===== src/rtl/xc_malu_pkg.sv =====
// Shared constants for the xc_malu writeback path: widths, FSM encoding, register-pair halves.
package xc_malu_pkg;

    localparam int unsigned XLEN  = 32;
    localparam int unsigned RD_W  = 5;
    localparam int unsigned RES_W = 2 * XLEN;

    typedef enum logic [1:0] {
        ST_IDLE  = 2'd0,
        ST_WR_LO = 2'd1,
        ST_WR_HI = 2'd2
    } wb_state_e;

    // Low bit of a register-pair address selects the half being written.
    localparam logic PAIR_LO = 1'b0;
    localparam logic PAIR_HI = 1'b1;

endpackage


===== src/rtl/xc_malu_wb_pair.sv =====
// Combinational writeback select: pair address formation, result half select, x0 detect.
module xc_malu_wb_pair #(
    parameter int unsigned XLEN = xc_malu_pkg::XLEN,
    parameter int unsigned RD_W = xc_malu_pkg::RD_W
) (
    input  logic [RD_W-1:0]   i_rd,
    input  logic [2*XLEN-1:0] i_res,
    input  logic              i_wide,
    input  logic              i_half,
    output logic [RD_W-1:0]   o_addr,
    output logic [XLEN-1:0]   o_data,
    output logic              o_zero
);

    always_comb begin
        o_addr = i_wide ? {i_rd[RD_W-1:1], i_half} : i_rd;
        o_data = i_half ? i_res[2*XLEN-1:XLEN] : i_res[XLEN-1:0];
        o_zero = (o_addr == '0);
    end

endmodule


===== src/rtl/xc_malu_wb.sv =====
// Writeback sequencer behind xc_malu: captures the 64-bit result, drains it as 1-2 register writes.
// Optional XC_MALU_WB_BYPASS_EN: single low-half writes go straight from the inputs when captured.
module xc_malu_wb #(
    parameter int unsigned XLEN = xc_malu_pkg::XLEN,
    parameter int unsigned RD_W = xc_malu_pkg::RD_W
) (
    input  logic              clock,
    input  logic              reset,
    input  logic              kill,
    input  logic              malu_valid,
    input  logic              malu_ready,
    input  logic [2*XLEN-1:0] malu_result,
    input  logic [RD_W-1:0]   op_rd,
    input  logic              op_wide,
    input  logic              op_hi,
    output logic              malu_flush,
    output logic              wb_valid,
    output logic [RD_W-1:0]   wb_addr,
    output logic [XLEN-1:0]   wb_data,
    input  logic              wb_ready,
    output logic              busy
);
    import xc_malu_pkg::*;

    wb_state_e         r_state;
    logic [2*XLEN-1:0] r_res;
    logic [RD_W-1:0]   r_rd;
    logic              r_wide;
    logic              r_hi;
    logic              r_wb_vld;
    logic [RD_W-1:0]   r_wb_addr;
    logic [XLEN-1:0]   r_wb_data;

    wb_state_e         w_nxt_state;
    logic [2*XLEN-1:0] w_nxt_res;
    logic [RD_W-1:0]   w_nxt_rd;
    logic              w_nxt_wide;
    logic              w_nxt_hi;
    logic              w_nxt_half;
    logic              w_capture;
    logic              w_bypass;
    logic              w_advance;
    logic [RD_W-1:0]   w_pair_addr;
    logic [XLEN-1:0]   w_pair_data;
    logic              w_pair_zero;

    // Next-state and capture logic; kill always wins over any progress.
    always_comb begin
        w_capture   = malu_valid && malu_ready && (r_state == ST_IDLE) && !kill;
`ifdef XC_MALU_WB_BYPASS_EN
        w_bypass    = w_capture && !op_wide && !op_hi;
`else
        w_bypass    = 1'b0;
`endif
        // A suppressed (x0) write has no valid and advances unconditionally.
        w_advance   = !r_wb_vld || wb_ready;
        w_nxt_state = r_state;
        w_nxt_res   = r_res;
        w_nxt_rd    = r_rd;
        w_nxt_wide  = r_wide;
        w_nxt_hi    = r_hi;

        if (kill) begin
            w_nxt_state = ST_IDLE;
        end else begin
            case (r_state)
                ST_IDLE: begin
                    if (w_capture) begin
                        w_nxt_res  = malu_result;
                        w_nxt_rd   = op_rd;
                        w_nxt_wide = op_wide;
                        w_nxt_hi   = op_hi;
                        if (op_wide)    w_nxt_state = ST_WR_LO;
                        else if (op_hi) w_nxt_state = ST_WR_HI;
                        else            w_nxt_state = ST_WR_LO;
                        if (w_bypass && (wb_ready || op_rd == '0)) w_nxt_state = ST_IDLE;
                    end
                end
                ST_WR_LO: if (w_advance) w_nxt_state = r_wide ? ST_WR_HI : ST_IDLE;
                ST_WR_HI: if (w_advance) w_nxt_state = ST_IDLE;
                default:  w_nxt_state = ST_IDLE;
            endcase
        end

        w_nxt_half = (w_nxt_state == ST_WR_HI) ? PAIR_HI : PAIR_LO;
    end

    // Write payload for the upcoming state is formed here and registered.
    xc_malu_wb_pair #(
        .XLEN (XLEN),
        .RD_W (RD_W)
    ) u_pair (
        .i_rd   (w_nxt_rd),
        .i_res  (w_nxt_res),
        .i_wide (w_nxt_wide),
        .i_half (w_nxt_half),
        .o_addr (w_pair_addr),
        .o_data (w_pair_data),
        .o_zero (w_pair_zero)
    );

    always_ff @(posedge clock) begin
        if (reset) begin
            r_state   <= ST_IDLE;
            r_res     <= '0;
            r_rd      <= '0;
            r_wide    <= 1'b0;
            r_hi      <= 1'b0;
            r_wb_vld  <= 1'b0;
            r_wb_addr <= '0;
            r_wb_data <= '0;
        end else begin
            r_state   <= w_nxt_state;
            r_res     <= w_nxt_res;
            r_rd      <= w_nxt_rd;
            r_wide    <= w_nxt_wide;
            r_hi      <= w_nxt_hi;
            r_wb_vld  <= (w_nxt_state != ST_IDLE) && !w_pair_zero;
            r_wb_addr <= (w_nxt_state != ST_IDLE) ? w_pair_addr : '0;
            r_wb_data <= (w_nxt_state != ST_IDLE) ? w_pair_data : '0;
        end
    end

    // Kill gates the registered request in the same cycle so no write completes under it.
    always_comb begin
        malu_flush = w_capture || (kill && malu_valid);
        busy       = (r_state != ST_IDLE);
        if (w_bypass) begin
            wb_valid = (op_rd != '0);
            wb_addr  = op_rd;
            wb_data  = malu_result[XLEN-1:0];
        end else begin
            wb_valid = r_wb_vld && !kill;
            wb_addr  = r_wb_addr;
            wb_data  = r_wb_data;
        end
    end

endmodule


===== config.mk =====
export PLATFORM = ihp-sg13g2
export DESIGN_NAME = xc_malu_wb
export DESIGN_NICKNAME = d
export VERILOG_FILES = /design/src/rtl/xc_malu_pkg.sv /design/src/rtl/xc_malu_wb_pair.sv /design/src/rtl/xc_malu_wb.sv
export SDC_FILE = /design/constraint.sdc
export NUM_CORES = 1
export LEC_CHECK = 0
export ABC_AREA = 1
export BUFFER_PORTS_ARGS = -buffer_cell sg13g2_buf_2
export CORE_UTILIZATION = 55
export CTS_BUF_LIST = sg13g2_buf_8
export CTS_CLUSTER_SIZE = 5
export DETAILED_ROUTE_END_ITERATION = 6
export PLACE_DENSITY = 0.94
export SLEW_MARGIN = 0
export SYNTH_ARGS = -nofsm -noshare
export SYNTH_HDL_FRONTEND = slang
export SYNTH_SLANG_ARGS = --single-unit

===== constraint.sdc =====
create_clock -name clock -period 1.7 [get_ports clock]
set_clock_uncertainty 0.2 [all_clocks]
set_input_delay 0.51 -clock clock [delete_from_list [all_inputs] [get_ports clock]]
set_output_delay 0.51 -clock clock [all_outputs]
set_load 0.02 [all_outputs]

===== ihp-sg13g2_excerpts/config.mk =====
# Some lines of ihp-sg13g2/config.mk
# The design's config.mk overrides what is set with ?=.
export DONT_USE_CELLS += \
sg13g2_lgcp_1 \
sg13g2_sighold \
sg13g2_slgcp_1 \
sg13g2_dfrbp_2
export MIN_ROUTING_LAYER    ?= Metal2
export MAX_ROUTING_LAYER    ?= Metal5

===== ihp-sg13g2_excerpts/tech.lef =====
# Some lines of ihp-sg13g2/lef/sg13g2_tech.lef
LAYER Metal1
  TYPE ROUTING ;
  DIRECTION HORIZONTAL ;
  PITCH 0.42 ;
  WIDTH 0.16 ;
END Metal1
LAYER Metal2
  TYPE ROUTING ;
  DIRECTION VERTICAL ;
  PITCH 0.48 ;
  WIDTH 0.20 ;
END Metal2
LAYER Metal3
  TYPE ROUTING ;
  DIRECTION HORIZONTAL ;
  PITCH 0.42 ;
  WIDTH 0.20 ;
END Metal3
LAYER Metal4
  TYPE ROUTING ;
  DIRECTION VERTICAL ;
  PITCH 0.48 ;
  WIDTH 0.20 ;
END Metal4
LAYER Metal5
  TYPE ROUTING ;
  DIRECTION HORIZONTAL ;
  PITCH 0.42 ;
  WIDTH 0.20 ;
END Metal5
# Some lines of ihp-sg13g2/lef/sg13g2_stdcell.lef
SITE CoreSite
  CLASS CORE ;
  SIZE 0.48 BY 3.78 ;
END CoreSite

===== ihp-sg13g2_excerpts/setRC.tcl =====
# Some lines of ihp-sg13g2/setRC.tcl
# Resistance in kohm and capacitance in pF, per um of wire. Final timing uses extracted values instead.
set_layer_rc -layer Metal2 -resistance 2.53519E-03 -capacitance 1.69121E-04
set_layer_rc -layer Metal3 -resistance 1.54329E-03 -capacitance 1.82832E-04
set_layer_rc -layer Metal4 -resistance 6.31424E-04 -capacitance 1.66454E-04
set_layer_rc -layer Metal5 -resistance 6.84051E-04 -capacitance 8.57431E-05
set_wire_rc -signal -resistance 2.07259E-03 -capacitance 1.73072E-04
set_wire_rc -clock -resistance 2.48603E-03 -capacitance 1.44812E-04

===== ihp-sg13g2_excerpts/cells.lib =====
/* Excerpt of the cell library that the flow read, with its values unchanged. Cells: for some kinds
   of gate, the type with the most instances after synthesis of run 1. Some cells of the worst setup
   path after synthesis of run 1 are included. Some of that path's arcs have their delay table, in
   full. Of an arc's conditions, only those that set its delay on the path are kept. Everything else
   is left out. */
/* ihp-sg13g2/lib/sg13g2_stdcell_typ_1p20V_25C.lib */
library (sg13g2_stdcell_typ_1p20V_25C) {
  delay_model : table_lookup;
  capacitive_load_unit (1,pf);
  leakage_power_unit : "1pW";
  time_unit : "1ns";
  voltage_unit : "1V";
  nom_temperature : 25;
  nom_voltage : 1.2;
  operating_conditions (sg13g2_stdcell_typ_1p20V_25C) {
    process : 1;
    temperature : 25;
    voltage : 1.2;
  }
  lu_table_template (TIMING_DELAY_7x7ds1) {
    variable_1 : input_net_transition;
    variable_2 : total_output_net_capacitance;
  }
  cell (sg13g2_a21o_1) {
    area : 12.7008;
    pin (X) {
      direction : "output";
      function : "((A1*A2)+B1)";
      timing () {
        related_pin : "B1";
        timing_sense : positive_unate;
        timing_type : combinational;
        when : "(A1 * !A2)";
        cell_fall (TIMING_DELAY_7x7ds1) {
          index_1 ("0.0186, 0.0966, 0.174, 0.3294, 0.6408, 1.263, 2.5074");
          index_2 ("0.001, 0.0234, 0.039, 0.0648, 0.108, 0.18, 0.3");
          values ( \
            "0.0901402, 0.154753, 0.190701, 0.248833, 0.345181, 0.505336, 0.771759", \
            "0.12255, 0.187535, 0.223801, 0.282021, 0.378277, 0.538487, 0.805015", \
            "0.146158, 0.212662, 0.249121, 0.307515, 0.404032, 0.564307, 0.83072", \
            "0.180788, 0.24963, 0.286374, 0.344934, 0.441959, 0.602351, 0.869126", \
            "0.228856, 0.303456, 0.340949, 0.39918, 0.496167, 0.656833, 0.923722", \
            "0.291131, 0.376099, 0.414691, 0.472539, 0.569275, 0.729958, 0.997325", \
            "0.370661, 0.475097, 0.517637, 0.578478, 0.676273, 0.835808, 1.10286" \
          );
        }
      }
    }
    pin (A1) {
      direction : "input";
      capacitance : 0.00271758;
    }
    pin (A2) {
      direction : "input";
      capacitance : 0.00280734;
    }
    pin (B1) {
      direction : "input";
      capacitance : 0.00263163;
    }
  }
  cell (sg13g2_a21oi_1) {
    area : 9.072;
    cell_leakage_power : 114.477;
    pin (Y) {
      direction : "output";
      function : "!((A1*A2)+B1)";
    }
    pin (A1) {
      direction : "input";
      capacitance : 0.00301392;
    }
    pin (A2) {
      direction : "input";
      capacitance : 0.00304949;
    }
    pin (B1) {
      direction : "input";
      capacitance : 0.00287829;
    }
  }
  cell (sg13g2_buf_4) {
    area : 14.5152;
    pin (X) {
      direction : "output";
      function : "A";
      timing () {
        related_pin : "A";
        timing_sense : positive_unate;
        timing_type : combinational;
        cell_rise (TIMING_DELAY_7x7ds1) {
          index_1 ("0.0186, 0.0966, 0.174, 0.3294, 0.6408, 1.263, 2.5074");
          index_2 ("0.001, 0.0936, 0.156, 0.2592, 0.432, 0.72, 1.2");
          values ( \
            "0.0708627, 0.146472, 0.190494, 0.262318, 0.382614, 0.582578, 0.915767", \
            "0.112562, 0.189354, 0.233147, 0.305124, 0.425221, 0.625319, 0.958699", \
            "0.142069, 0.221334, 0.264958, 0.336668, 0.456993, 0.657009, 0.989728", \
            "0.186016, 0.270647, 0.313167, 0.384914, 0.504516, 0.704125, 1.03711", \
            "0.250398, 0.343617, 0.387176, 0.458528, 0.576566, 0.774763, 1.10751", \
            "0.343592, 0.452729, 0.497676, 0.567669, 0.685707, 0.882699, 1.21466", \
            "0.476174, 0.609273, 0.659483, 0.731131, 0.84833, 1.04444, 1.3752" \
          );
        }
      }
    }
    pin (A) {
      direction : "input";
      capacitance : 0.00370215;
    }
  }
  cell (sg13g2_dfrbpq_1) {
    area : 48.9888;
    cell_leakage_power : 510.516;
    pin (Q) {
      direction : "output";
      function : "IQ";
    }
    pin (CLK) {
      direction : "input";
      capacitance : 0.00276968;
    }
    pin (D) {
      direction : "input";
      capacitance : 0.00141962;
    }
    pin (RESET_B) {
      direction : "input";
      capacitance : 0.00508666;
    }
    ff (IQ,IQN) {
      clear : "RESET_B'";
      clocked_on : "CLK";
      next_state : "D";
    }
  }
  cell (sg13g2_inv_1) {
    area : 5.4432;
    pin (Y) {
      direction : "output";
      function : "!(A)";
      timing () {
        related_pin : "A";
        timing_sense : negative_unate;
        timing_type : combinational;
        cell_fall (TIMING_DELAY_7x7ds1) {
          index_1 ("0.0186, 0.0966, 0.174, 0.3294, 0.6408, 1.263, 2.5074");
          index_2 ("0.001, 0.0234, 0.039, 0.0648, 0.108, 0.18, 0.3");
          values ( \
            "0.0198838, 0.0721482, 0.106608, 0.163526, 0.258838, 0.417664, 0.68239", \
            "0.0396842, 0.11785, 0.155482, 0.21366, 0.309006, 0.467732, 0.732414", \
            "0.0504068, 0.151895, 0.196172, 0.259858, 0.357974, 0.517016, 0.781368", \
            "0.0639681, 0.20284, 0.259958, 0.33725, 0.447722, 0.613551, 0.87889", \
            "0.0825663, 0.278092, 0.355484, 0.457674, 0.59548, 0.788178, 1.07181", \
            "0.10692, 0.382434, 0.493138, 0.633677, 0.820791, 1.06594, 1.40599", \
            "0.138582, 0.518518, 0.678865, 0.883179, 1.1421, 1.4823, 1.92415" \
          );
        }
      }
    }
    pin (A) {
      direction : "input";
      capacitance : 0.00286745;
    }
  }
  cell (sg13g2_nand2_1) {
    area : 7.2576;
    cell_leakage_power : 81.2456;
    pin (Y) {
      direction : "output";
      function : "!(A*B)";
    }
    pin (A) {
      direction : "input";
      capacitance : 0.00288593;
    }
    pin (B) {
      direction : "input";
      capacitance : 0.00297812;
    }
  }
  cell (sg13g2_nor2_1) {
    area : 7.2576;
    cell_leakage_power : 82.9235;
    pin (Y) {
      direction : "output";
      function : "!(A+B)";
    }
    pin (A) {
      direction : "input";
      capacitance : 0.00304068;
    }
    pin (B) {
      direction : "input";
      capacitance : 0.00291906;
    }
  }
  cell (sg13g2_o21ai_1) {
    area : 9.072;
    cell_leakage_power : 126.64;
    pin (Y) {
      direction : "output";
      function : "!((A1+A2)*B1)";
    }
    pin (A1) {
      direction : "input";
      capacitance : 0.00337155;
    }
    pin (A2) {
      direction : "input";
      capacitance : 0.0033406;
    }
    pin (B1) {
      direction : "input";
      capacitance : 0.00320963;
    }
  }
}

---- Yosys cells after proc, flatten, opt, wreduce, memory -nomap -nowiden ----
Index checks and enable logic that the tools add are counted.
operators by class
  bitwise operators ....................... 1
  reduce and logical (&&, ||, !) cells .... 16
  mux-type cells .......................... 20
  equality and inequality tests ........... 3
operators by type and width
  operator                                                                number
  64-bit two-way mux                                                      3
  32-bit two-way mux                                                      1
  5-bit two-way mux                                                       3
  2-bit two-way mux                                                       7
  1-bit logical AND                                                       6
  2-bit case mux with 3 select lines                                      1
  5-bit logical NOT                                                       1
  1-bit two-way mux                                                       5
  2-bit equality test (second input constant)                             2
  2-bit nonzero test                                                      2
  1-bit logical NOT                                                       3
  2-bit by 1-bit equality test with 1-bit output (second input constant)  1
  2-bit logical NOT                                                       1
  1-bit logical OR                                                        2
  2-bit OR reduction                                                      1
  1-bit NOT                                                               1
word-level totals
  bits of input ports ..................... 77
  output and inout bits ................... 40
  register bits ........................... 110
  word-level logic and storage cells ...... 47

---- Logic depth before layout (Yosys ltp) ----
Gate-level depths: netlist of run 1.
  depth after elaboration ................. 12
  gate-level depth with buffers ........... 11
  gate-level depth less buffers ........... 10

---- Modules after synthesis ----
A second synthesis of run 1 with hierarchy kept.
second synthesis, totals
  cells, all modules ...................... 643
  area total of the unflattened synthesis .. 9870.3 um^2
modules (own cells, without submodules)
  module           area an instance (um^2)  cells an instance  sequential area each (um^2)  times used
  xc_malu_wb       8847.0                   528                5388.8                       1
  xc_malu_wb_pair  1023.3                   115                0.0                          1

---- Worst setup path before layout of run 1 ----
Ideal clock, no wire load.
  kind .................................... input to output
  start ................................... input malu_valid
  end ..................................... output malu_flush
  arrival ................................. 0.901 ns
  path buffers ............................ 1
  data required time ...................... 0.990 ns
  stages .................................. 6
  path slack .............................. 0.089 ns
  cell sequence ........................... nand2_1 > inv_1 > nand2_1 > buf_4 > inv_1 > a21o_1
on the way
  longest elaborated chain between the ends .. 4
  elaborated cells on any way between the ends .. 5
  those cells by class .................... reduce/logical: 5
ends and longest elaborated chain
  item                            line               source
  start, declared                 xc_malu_wb.sv:10   input logic malu_valid,
  1-bit logical AND (3 in a row)  xc_malu_wb.sv:49   w_capture = malu_valid && malu_ready && (r_state == ST_IDLE) && !kill;
  1-bit logical OR *              xc_malu_wb.sv:126  malu_flush = w_capture || (kill && malu_valid);
  end, declared                   xc_malu_wb.sv:16   output logic malu_flush,
Mark *: on every way between the ends. The rest lies on a longest branch, timed or not.

---- Worst setup path in the final report of run 1 ----
  start ................................... input kill
  end ..................................... output malu_flush
on the way
  longest elaborated chain between the ends .. 3
  elaborated cells on any way between the ends .. 4
  those cells by class .................... reduce/logical: 4
ends and longest elaborated chain
  item                line               source
  start, declared     xc_malu_wb.sv:9    input logic kill,
  1-bit logical NOT   xc_malu_wb.sv:49
  1-bit logical AND   xc_malu_wb.sv:49
  1-bit logical OR *  xc_malu_wb.sv:126
Marks and branches as above.

---- Cells and area after synthesis of run 1, for the excerpt's cell types ----
instances and area
  cell                           number  area of all instances (um^2)
  dfrbpq_1                       110     5388.8
  nor2_1                         74      537.1
  nand2_1                        72      522.5
  o21ai_1                        71      644.1
  a21oi_1                        36      326.6
  inv_1                          18      98.0
  buf_4                          6       87.1
  a21o_1                         1       12.7
  types not in the excerpt (10)  118     1141.3
  all cells                      506     8758.1

---- Slew, load and delay along the worst setup path after synthesis of run 1 ----
Ideal clock, no wire load.
start of the path
  kind .................................... input to output
  arrival at the input port ............... 0.5100 ns
arc by arc
  cell     timing arc  transitions   input transition (ns)  fanout  load (pF)  cell delay (ns)  output arrival (ns)
  nand2_1  B to Y      fall to rise  0.0000                 1       0.0029     0.0254           0.5354
  inv_1    A to Y      rise to fall  0.0214                 3       0.0087     0.0388           0.5742
  nand2_1  B to Y      fall to rise  0.0330                 1       0.0039     0.0398           0.6140
  buf_4    A to X      rise to rise  0.0319                 7       0.0273     0.0995           0.7136
  inv_1    A to Y      rise to fall  0.0446                 2       0.0054     0.0385           0.7520
  a21o_1   B1 to X     fall to fall  0.0280                 1       0.0200     0.1489           0.9009
end of the path
  arrival ................................. 0.9009 ns
  data required time ...................... 0.9900 ns
  path slack .............................. 0.0891 ns

==> impl_metrics.py, run 1 <==
metrics = {
    "sta": {
        "drv_slew": 0,
        "tightestPinTransition_ns": 0.195,
        "drv_fanout": 1,
        "grt_setup_unrepaired": "true",
        "ratio_of_final_minimum_period_to_clock_period_pct": 101,
        "total_negative_setup_slacks_ns": -0.00851,
        "fmaxAchievable_mhz": 585,
        "period_minus_slack_ns": 1.71,
        "timing.final.setup_violations": 1,
        "fin_ws_ns": -0.00851,
        "worst_slew_margin_rel_pct": 92.2,
        "final_hold_viol_count": 0,
    },
    "route": {
        "route.detailed.wl_per_inst_microns": 22.9,
        "drtPass1Iterations": 4,
        "drt_wl_total_microns": 18900,
        "routed-via-count": 4212,
        "drtAntennaViolNets": 0,
        "detail_route.vias_per_cell": 5.08,
        "drt_drc_violations_left": 0,
        "detailedRoute.firstIterationViolations": 241,
    },
    "synthesis": {
        "synthCells": 506,
        "average_cell_area_after_synthesis_sq_um": 17.3,
        "main_combinational_cell_family_by_area_after_synthesis": "simple AND/OR/NAND/NOR gates",
        "synth_simple_gate_area_share_pct": 21.7,
        "post-synth-top-area-fraction_pct": 61.5,
        "yosysTopAreaCell": "sg13g2_dfrbpq_1",
        "synthesis.yosys.warnings": 1,
        "synth_cell_types": 18,
        "yosysSeqAreaShare_pct": 61.5,
        "postSynthRegisterBits": 110,
        "synth_compound_area_share_pct": 11.2,
        "ys_top_cells_by_area": "sg13g2_dfrbpq_1, sg13g2_o21ai_1, sg13g2_nand2b_1",
        "muxShareOfSynthArea_pct": 0,
        "netlist_area_sq_um": 8760,
        "synth_xor_xnor_area_share_pct": 0,
    },
    "status": {
        "violations": "max-fanout violations, negative setup slack",
        "run_status": "finished, violations left",
    },
    "global_routing": {
        "grt_pass1_vias": 4310,
        "grt_start_max_net_pins": 17,
        "grtUsageTotal_pct": 9.84,
        "antenna_found_initial": 0,
        "global_route_wire_length_before_repair_microns": 29200,
        "grt-ovfl-total": 0,
    },
    "die": {
        "placement_rows": 33,
        "dieWidth_microns": 161,
        "dieHeight_microns": 161,
        "num_tap_cells": 0,
        "io-pin-count": 117,
        "coreArea_sq_um": 15700,
        "design.die.area_sq_um": 26000,
        "effective_utilization_at_floorplan_pct": 55.8,
    },
    "setup_path": {
        "endpoint_type_of_the_worst_setup_path": "primary output",
        "timing.critical_path.fanout_max": 2,
        "critical_path_required_ns": 0.99,
        "timing.setup.critical_path_class": "in2out",
        "crit_arrival_ns": 1.00,
        "startpoint_type": "primary input",
    },
    "clock_tree": {
        "cts.sink_count": 110,
        "worstSkewPairLatency_ns": 0.23,
        "numCtsBuffers": 17,
        "cts-htree-levels": 4,
        "clk_pin_slew_ns": 0.03,
        "cts_tree": "built",
        "root_buffer": "sg13g2_buf_8",
        "post_cts_hold_buffer_count": 0,
        "clk_path_buf_depth": 2,
    },
    "finish": {
        "antenna_cells": 0,
        "nNetsFinal": 906,
        "fillers": 681,
        "footprint_of_the_multi_input_gates_sq_um": 2950,
        "layout-area-overhead-vs-synth_pct": 36.2,
        "post_route_cells_drive_above_1_share_pct": 24.5,
        "ff_latch_area_sq_um": 5390,
    },
    "power_and_ir_drop": {
        "p_leak_nw": 320,
        "total_power_mw": 5.36,
        "vdd_ir_drop_max_v": 0.00839,
        "pwr_density_cell_nw_per_um2": 449,
    },
    "placement": {
        "hpwl_microns": 14700,
        "place_congestion": 0.569,
        "placement.io_buffers": 116,
    },
    "flow_run": {
        "timing.max_cap.violations": 0,
    },
    "worst_hold_path": {
        "worst_hold_path_type": "reg2reg",
    },
}
==> cells in the final DEF (no fill, tap or decap), drive strengths merged <==
cell	instances
a21oi	36
inv	21
o21ai	71
nor3	1
nand2b	67
nor2	75
tiehi	110
buf	245
nand3	5
nand2	87
a21o	1
dfrbpq	110
==> cell usage after synthesis <==
master and number:
sg13g2_inv_2 1, sg13g2_nor2_1 74, sg13g2_nand2_1 72, sg13g2_buf_4 6, sg13g2_buf_1 11, sg13g2_tiehi 1
sg13g2_nor2_2 1, sg13g2_inv_1 18, sg13g2_a21oi_1 36, sg13g2_nor3_2 1, sg13g2_buf_2 12, sg13g2_nand2_2 15
sg13g2_buf_8 4, sg13g2_o21ai_1 71, sg13g2_nand2b_1 67, sg13g2_nand3_1 5, sg13g2_a21o_1 1, sg13g2_dfrbpq_1 110
==> sequential cells by signal (all words and copies together), names as in the netlist <==
register and cells:
r_rd 5, r_res 64, r_state 2, r_wb_addr 5
r_wb_data 32, r_wb_vld 1, r_wide 1
==> through the flow <==
| stage | hold slack [ns] | util, % | cells | setup slack (ns) | instance area [sq um] |
|---|---|---|---|---|---|
| detailed placement | 0.154 | 71.3 | 793 | -0.0851 | 11200 |
| global route | 0.179 | 76.1 | 829 | -0.0435 | 11900 |
| global placement | 0.149 | 71.3 | 793 | 0.000153 | 11200 |
| finish | 0.167 | 76.1 | 829 | -0.00851 | 11900 |
| floorplan | 0.136 | - | 615 | 0.0891 | 9550 |
| CTS | 0.163 | 74.7 | 825 | 0.00192 | 11700 |
==> report_power, final <==
group,internal (mW),switching [mW],total [mW]
registers,3.61,0.0147,3.62
logic,0.181,0.237,0.418
clock network,0.733,0.582,1.32
total,4.52,0.834,5.36
==> cells by family (layout without fill, tap and decap cells) <==
kind of cell	count (synthesis)	in the layout
and+or+nand+nor	235	235
buffers and inverters	52	266
DFF	110	110
AOI/OAI and AO/OA	108	108
other	1	110
==> cell type report <==
cell class	instances	share of cell area (%)
multi-input combinational	343	24.7
clock buffer	17	3.36
timing repair buffer	228	19.1
inverter	19	0.912
tie	110	6.69
clock inverter	2	0.0912
sequential	110	45.2
==> worst max-delay path, cell delays in order <==
cell	delay [ns]
sg13g2_buf_16	0.06
sg13g2_nor3_2	0.12
sg13g2_nand2_2	0.10
sg13g2_inv_2	0.04
sg13g2_a21o_1	0.09
sg13g2_buf_8	0.08
==> worst paths after layout <==
| path | start | to | slack, ns | cells past startpoint |
|---|---|---|---|---|
| setup / recovery | kill | malu_flush | -0.009 | 6 |
| hold / removal | r_res[43] | r_res[43] | 0.17 | 3 |
| setup reg to reg | r_state[0] | r_wb_vld | 0.13 | 10 |
| hold reg to reg | r_res[43] | r_res[43] | 0.17 | 3 |
==> per-layer routing <==
| metal | up-vias | wire length, microns | track usage (%) |
|---|---|---|---|
| Metal3 | 126 | 7180 | 13.1 |
| Metal4 | 0 | 726 | 0.472 |
| Metal1 | 2235 | - | - |
| Metal2 | 1851 | 11000 | 27.6 |
| Metal5 | - | 0 | 0 |
==> repair_timing <==
action | in CTS | in global routing
pin swaps | 2 | 12
resized for setup | 2 | 32
setup buffers | 13 | 12
endpoints found under the setup margin | 1 | 91
No activity file was read; power rests on OpenSTA's default activity.
==> run 2: changes to the inputs <==
--- a/config.mk
+++ b/config.mk
@@ -7,11 +7,12 @@
 export LEC_CHECK = 0
 export ABC_AREA = 1
 export BUFFER_PORTS_ARGS = -buffer_cell sg13g2_buf_2
-export CORE_UTILIZATION = 55
+export CORE_UTILIZATION = 40
 export CTS_BUF_LIST = sg13g2_buf_8
 export CTS_CLUSTER_SIZE = 5
 export DETAILED_ROUTE_END_ITERATION = 6
-export PLACE_DENSITY = 0.94
+export GPL_TIMING_DRIVEN = 0
+export PLACE_DENSITY = 0.74
 export SLEW_MARGIN = 0
 export SYNTH_ARGS = -nofsm -noshare
 export SYNTH_HDL_FRONTEND = slang
==> run 2 against run 1 <==
- the flow still finishes with violations (max-fanout violations, negative setup slack)
- largest cell class unchanged
- sequential share of layout area rose by 1.5 points
- critical endpoint unchanged
- fmax down 3.3%
- register-to-register slack lost 0.05 ns
- clock power is essentially flat
==> impl_metrics.py, run 2 (synthesis results as in run 1) <==
metrics = {
    "finish": {
        "mostFrequentLayoutCells": "sg13g2_buf_2, sg13g2_dfrbpq_1, sg13g2_tiehi",
        "antenna_cells": 0,
        "max_flop_register": "r_res",
        "final_common_cell": "sg13g2_buf_2",
        "layout-area-overhead-vs-synth_pct": 31.8,
        "largest_reg_flops": 64,
        "final-instance-count-excl-fill": 801,
        "post_route_cells_drive_above_1_share_pct": 25.0,
        "nNetsFinal": 878,
        "layout_top_registers": "r_res: 64 flops, r_wb_data: 32 flops",
    },
    "power_and_ir_drop": {
        "comb_power_share_pct": 7.3,
        "total_power_mw": 5.36,
        "p_leak_nw": 660,
        "vdd_ir_drop_max_v": 0.00705,
        "pwr_density_cell_nw_per_um2": 464,
        "internal_power_mw": 4.51,
        "power_switching_share_pct": 15.9,
        "seq_power_share_pct": 67.6,
        "switchingPower_mw": 0.852,
        "pwr-share-clk_pct": 25.1,
    },
    "placement": {
        "pre_cts_slack_ns": -0.431,
        "hpwl_microns": 15400,
        "place_congestion": 0.540,
        "placement.io_buffers": 115,
        "place.detailed.instances": 761,
    },
    "sta": {
        "final_hold_viol_count": 0,
        "drv_fanout": 1,
        "total_negative_setup_slacks_ns": -0.0676,
        "timing.final.setup_violations": 1,
        "worst_slew_margin_rel_pct": 89.7,
        "drv_slew": 0,
        "period_minus_slack_ns": 1.77,
        "grt_setup_unrepaired": "true",
        "ratio_of_final_minimum_period_to_clock_period_pct": 104,
        "fmaxAchievable_mhz": 566,
        "hold_slack_ns": 0.163,
        "fin_ws_ns": -0.0676,
        "tightestPinTransition_ns": 0.259,
    },
    "route": {
        "drt_wl_total_microns": 19300,
        "route.detailed.wl_per_inst_microns": 24.1,
        "drtPass1Iterations": 4,
        "detailedRoute.firstIterationViolations": 206,
        "drt_drc_violations_left": 0,
        "drtAntennaViolNets": 0,
        "detail_route.vias_per_cell": 4.88,
        "routed-via-count": 3909,
    },
    "setup_path": {
        "max_stage_delay_ns": 0.11,
        "timing.critical_path.fanout_max": 5,
        "cp_slowest_cell": "sg13g2_nor3_2",
        "timing.setup.critical_path_class": "in2out",
        "endpoint_type_of_the_worst_setup_path": "primary output",
        "critical_path_required_ns": 0.99,
        "startpoint_type": "primary input",
        "crit_arrival_ns": 1.06,
        "critical_path.cell_chain": "buf_16 -> nor3_2 -> nand2_2 -> buf_8 -> inv_4 -> a21o_1 -> buf_8",
        "worst_path_most_repeated_cell": "sg13g2_buf_8",
    },
    "global_routing": {
        "grt_start_max_net_pins": 17,
        "global_route_wire_length_before_repair_microns": 29100,
        "antenna_found_initial": 0,
        "grtUsageTotal_pct": 7.84,
        "grt-ovfl-total": 0,
        "grt_pass1_vias": 4201,
    },
    "clock_tree": {
        "clk_path_buf_depth": 2,
        "cts_tree": "built",
        "root_buffer": "sg13g2_buf_8",
        "numCtsBuffers": 17,
        "post_cts_hold_buffer_count": 0,
        "cts-htree-levels": 4,
        "cts.sink_count": 110,
        "worstSkewPairLatency_ns": 0.24,
        "clk_pin_slew_ns": 0.03,
    },
    "die": {
        "coreArea_sq_um": 21200,
        "effective_utilization_at_floorplan_pct": 41.4,
        "num_tap_cells": 0,
        "design.die.area_sq_um": 33500,
        "dieWidth_microns": 183,
        "io-pin-count": 117,
        "dieHeight_microns": 183,
        "placement_rows": 38,
    },
    "status": {
        "violations": "max-fanout violations, negative setup slack",
        "run_status": "finished, violations left",
    },
    "worst_hold_path": {
        "worst_hold_path_type": "reg2reg",
    },
    "flow_run": {
        "timing.max_cap.violations": 0,
    },
}
run 2: final timing paths:
| check | slack, ns | depth (start not counted) | startpoint | to |
|---|---|---|---|---|
| worst max-delay path | -0.07 | 7 | kill | malu_flush |
| worst min-delay path | 0.16 | 3 | r_res[49] | r_res[49] |
| worst max register to register | 0.08 | 10 | r_state[0] | r_wb_data[14] |
| worst min register to register | 0.16 | 3 | r_res[49] | r_res[49] |
run 2: per-layer routing:
metal | wire, microns | part of all wire, % | GRT usage, % | vias to the layer above
Metal1 | - | - | - | 2181
Metal2 | 10600 | 55 | 19.9 | 1675
Metal3 | 8400 | 44 | 12.3 | 53
Metal4 | 261 | 1.4 | 0 | 0
Metal5 | 0 | 0 | 0 | -
run 2: worst max-delay path: cells and delay by family:
family,cells,cell delay [ns]
AND/OR/NAND/NOR,2,0.20
AO/OA/AOI/OAI,1,0.09
buffers and inverters,4,0.27
run 2: final cells by class:
class | count | area, sq um
Fill cell | 1222 | 9620
Inverter | 19 | 114
Clock inverter | 2 | 10.9
Timing Repair Buffer | 167 | 1560
Multi-Input combinational cell | 343 | 2890
Buffer | 33 | 379
Sequential cell | 110 | 5390
Tie cell | 110 | 798
Clock buffer | 17 | 401
run 2: power by group through the flow:
stage	clock, mW	combinational [mW]	sequential, mW
after floorplan	0	0.213	3.66
after global placement	0	0.332	3.66
after detailed placement	0	0.357	3.66
after CTS	1.38	0.374	3.62
after global routing	1.47	0.437	3.62
final	1.35	0.390	3.62
run 2: repair_timing:
| item | in CTS | in global routing |
|---|---|---|
| gates resized for setup | 21 | 20 |
| setup buffers | 9 | 12 |
| endpoints found under the setup margin | 77 | 53 |
| pin swaps | 6 | 8 |
run 2: stage by stage:
step,util (%),area (sq um)
finish,54.6,11500
global route,54.6,11500
CTS,53.8,11400
detailed placement,51.1,10800
global placement,50.0,10600
floorplan,-,9550
==> run 3: changes to the inputs <==
--- a/config.mk
+++ b/config.mk
@@ -5,14 +5,14 @@
 export SDC_FILE = /design/constraint.sdc
 export NUM_CORES = 1
 export LEC_CHECK = 0
-export ABC_AREA = 1
+export ABC_AREA = 0
 export BUFFER_PORTS_ARGS = -buffer_cell sg13g2_buf_2
 export CORE_UTILIZATION = 40
 export CTS_BUF_LIST = sg13g2_buf_8
 export CTS_CLUSTER_SIZE = 5
 export DETAILED_ROUTE_END_ITERATION = 6
 export GPL_TIMING_DRIVEN = 0
-export PLACE_DENSITY = 0.74
+export PLACE_DENSITY = 0.73
 export SLEW_MARGIN = 0
 export SYNTH_ARGS = -nofsm -noshare
 export SYNTH_HDL_FRONTEND = slang
==> run 3 against run 2 <==
- the run ends with max-fanout violations unresolved
- fmax grew 7.1%
- via count grew 8.9%
- largest power group unchanged
- largest cell class unchanged
- non-clock buffer count is the same
- register-to-register slack gained 0.08 ns
- area after synthesis grew 11%
- flip-flop and latch count is the same
- sequential power shrank 1%
==> impl_metrics.py, run 3 <==
metrics = {
    "synthesis": {
        "ys_top_cells_by_count": "sg13g2_dfrbpq_1, sg13g2_nand2_1, sg13g2_a21oi_1",
        "yosysMostFrequentCell": "sg13g2_dfrbpq_1",
        "netlist_area_sq_um": 9740,
        "synthesis.yosys.warnings": 1,
        "synthCells": 534,
        "yosysTopAreaCell": "sg13g2_dfrbpq_1",
        "dominantRegCellSynth": "sg13g2_dfrbpq_1",
        "synth_cell_types": 25,
        "post-synth-top-area-fraction_pct": 55.3,
        "yosysSeqAreaShare_pct": 55.3,
        "postSynthRegisterBits": 110,
        "average_cell_area_after_synthesis_sq_um": 18.2,
        "ys_top_cells_by_area": "sg13g2_dfrbpq_1, sg13g2_mux2_1, sg13g2_a21oi_1",
    },
    "setup_path": {
        "startpoint_type": "primary input",
        "endpoint_type_of_the_worst_setup_path": "register",
        "critical_path_required_ns": 1.60,
        "timing.critical_path.fanout_max": 8,
        "timing.setup.critical_path_class": "in2reg",
        "crit_arrival_ns": 1.56,
    },
    "power_and_ir_drop": {
        "pwr_density_cell_nw_per_um2": 426,
        "power_switching_share_pct": 15.5,
        "pwr-share-clk_pct": 25.3,
        "p_leak_nw": 745,
        "seq_power_share_pct": 67.2,
        "switchingPower_mw": 0.826,
        "comb_power_share_pct": 7.4,
        "internal_power_mw": 4.51,
        "total_power_mw": 5.33,
        "vdd_ir_drop_max_v": 0.00943,
    },
    "finish": {
        "post_route_cells_drive_above_1_share_pct": 25.3,
        "max_flop_register": "r_res",
        "largest_reg_flops": 64,
        "nNetsFinal": 895,
        "mostFrequentLayoutCells": "sg13g2_buf_2, sg13g2_dfrbpq_1, sg13g2_tiehi",
        "fillers": 1366,
        "layout-area-overhead-vs-synth_pct": 28.6,
        "antenna_cells": 0,
        "layout_top_registers": "r_res: 64 flops, r_wb_data: 32 flops",
        "final_common_cell": "sg13g2_buf_2",
    },
    "clock_tree": {
        "cts-htree-levels": 4,
        "cts_tree": "built",
        "clk_pin_slew_ns": 0.03,
        "clk_path_buf_depth": 2,
        "numCtsBuffers": 17,
        "cts.sink_count": 110,
        "worstSkewPairLatency_ns": 0.24,
        "root_buffer": "sg13g2_buf_8",
    },
    "die": {
        "placement_rows": 40,
        "coreArea_sq_um": 23500,
        "num_tap_cells": 0,
        "io-pin-count": 117,
        "dieHeight_microns": 191,
        "dieWidth_microns": 191,
        "effective_utilization_at_floorplan_pct": 41.4,
        "design.die.area_sq_um": 36500,
    },
    "sta": {
        "total_negative_setup_slacks_ns": 0,
        "ratio_of_final_minimum_period_to_clock_period_pct": 97.1,
        "timing.final.setup_violations": 0,
        "grt_setup_unrepaired": "false",
        "tightestPinTransition_ns": 0.221,
        "final_hold_viol_count": 0,
        "drv_slew": 0,
        "period_minus_slack_ns": 1.65,
        "drv_fanout": 1,
        "worst_slew_margin_rel_pct": 91.2,
        "fmaxAchievable_mhz": 606,
    },
    "placement": {
        "hpwl_microns": 16900,
        "place_congestion": 0.509,
        "placement.io_buffers": 115,
    },
    "route": {
        "drtAntennaViolNets": 0,
        "drt_wl_total_microns": 20900,
        "route.detailed.wl_per_inst_microns": 25.5,
        "drtPass1Iterations": 4,
        "drt_drc_violations_left": 0,
        "detailedRoute.firstIterationViolations": 159,
        "detail_route.vias_per_cell": 5.20,
        "routed-via-count": 4255,
    },
    "global_routing": {
        "antenna_found_initial": 0,
        "grt_start_max_net_pins": 17,
        "grt_pass1_vias": 4444,
        "global_route_wire_length_before_repair_microns": 31100,
        "grtUsageTotal_pct": 7.81,
        "grt-ovfl-total": 0,
    },
    "flow_run": {
        "timing.max_cap.violations": 0,
    },
    "worst_hold_path": {
        "worst_hold_path_type": "reg2reg",
    },
    "status": {
        "run_status": "finished, violations left",
        "violations": "max-fanout violations",
    },
}
[run 3: critical path, stage by stage]
cell             delay [ns]
sg13g2_buf_2           0.10
sg13g2_nand2b_2        0.14
sg13g2_or3_1           0.14
sg13g2_buf_4           0.09
sg13g2_nand2_1         0.04
sg13g2_o21ai_1         0.07
sg13g2_buf_4           0.10
sg13g2_buf_8           0.09
sg13g2_buf_8           0.08
sg13g2_buf_4           0.10
sg13g2_nor3_2          0.10
[run 3: logic make-up (layout without fill, tap and decap cells)]
family                 count (synthesis)  after routing  share of synthesized area (%)
other                                  1            110                         0.0745
muxes                                 38             38                           7.08
and+or+nand+nor                      268            268                           25.5
buffers and inverters                 46            221                           5.33
DFF                                  110            110                           55.3
AOI/OAI and AO/OA                     71             71                           6.68
[run 3: per-layer routing]
| metal | wire length (microns) | track usage [%] | part of all wire, % | vias up |
|---|---|---|---|---|
| Metal3 | 8790 | 12.1 | 42 | 49 |
| Metal4 | 280 | 0 | 1.3 | 0 |
| Metal5 | 0 | 0 | 0 | - |
| Metal2 | 11800 | 19.9 | 57 | 1880 |
| Metal1 | - | - | - | 2326 |
[run 3: through the flow]
| stage | util [%] | setup slack, ns | std cells | hold WS [ns] | instance area, sq um |
|---|---|---|---|---|---|
| floorplan | - | 0.157 | 643 | 0.0755 | 10500 |
| global route | 53.3 | 0.000605 | 818 | 0.108 | 12500 |
| CTS | 52.7 | -0.00340 | 816 | 0.0952 | 12400 |
| detailed placement | 50.4 | -0.630 | 796 | 0.0856 | 11900 |
| global placement | 49.2 | -0.219 | 758 | 0.0840 | 11600 |
| finish | 53.3 | 0.0492 | 818 | 0.0932 | 12500 |
[run 3: power groups by stage]
stage                     registers, mW  logic, mW  clock network [mW]
final                              3.58      0.397                1.35
after global routing               3.58      0.437                1.48
after CTS                          3.58      0.384                1.39
after detailed placement           3.62      0.372                   0
after global placement             3.62      0.351                   0
after floorplan                    3.62      0.233                   0
[run 3: area by class of cell]
type                            instances  area, sq um  area share [%]
Timing Repair Buffer                  157         1500            12.0
Inverter                                2         10.9          0.0869
Tie cell                              110          798            6.37
Clock buffer                           17          401            3.20
Multi-Input combinational cell        377         3890            31.1
Clock inverter                          2         10.9          0.0869
Sequential cell                       110         5390            43.0
Buffer                                 43          524            4.19
[run 3: what timing repair did]
| item | 4_1_cts | 5_1_grt |
|---|---|---|
| pin swaps | 2 | 6 |
| hold endpoints to repair | 0 | 0 |
| hold buffers | 0 | 0 |
| gates resized for setup | 29 | 23 |
| cloned | 0 | 0 |
| endpoints found under the setup margin | 88 | 58 |
| setup buffers | 2 | 2 |
[run 3: worst paths after layout]
kind / from / to / slack (ns) / depth (start not counted)
worst max register to register: r_state[0] / r_wb_data[28] / 0.16 / 11
worst min-delay path: r_res[7] / r_res[7] / 0.09 / 2
worst max-delay path: kill / r_wb_data[28] / 0.05 / 11
worst min register to register: r_res[7] / r_res[7] / 0.09 / 2
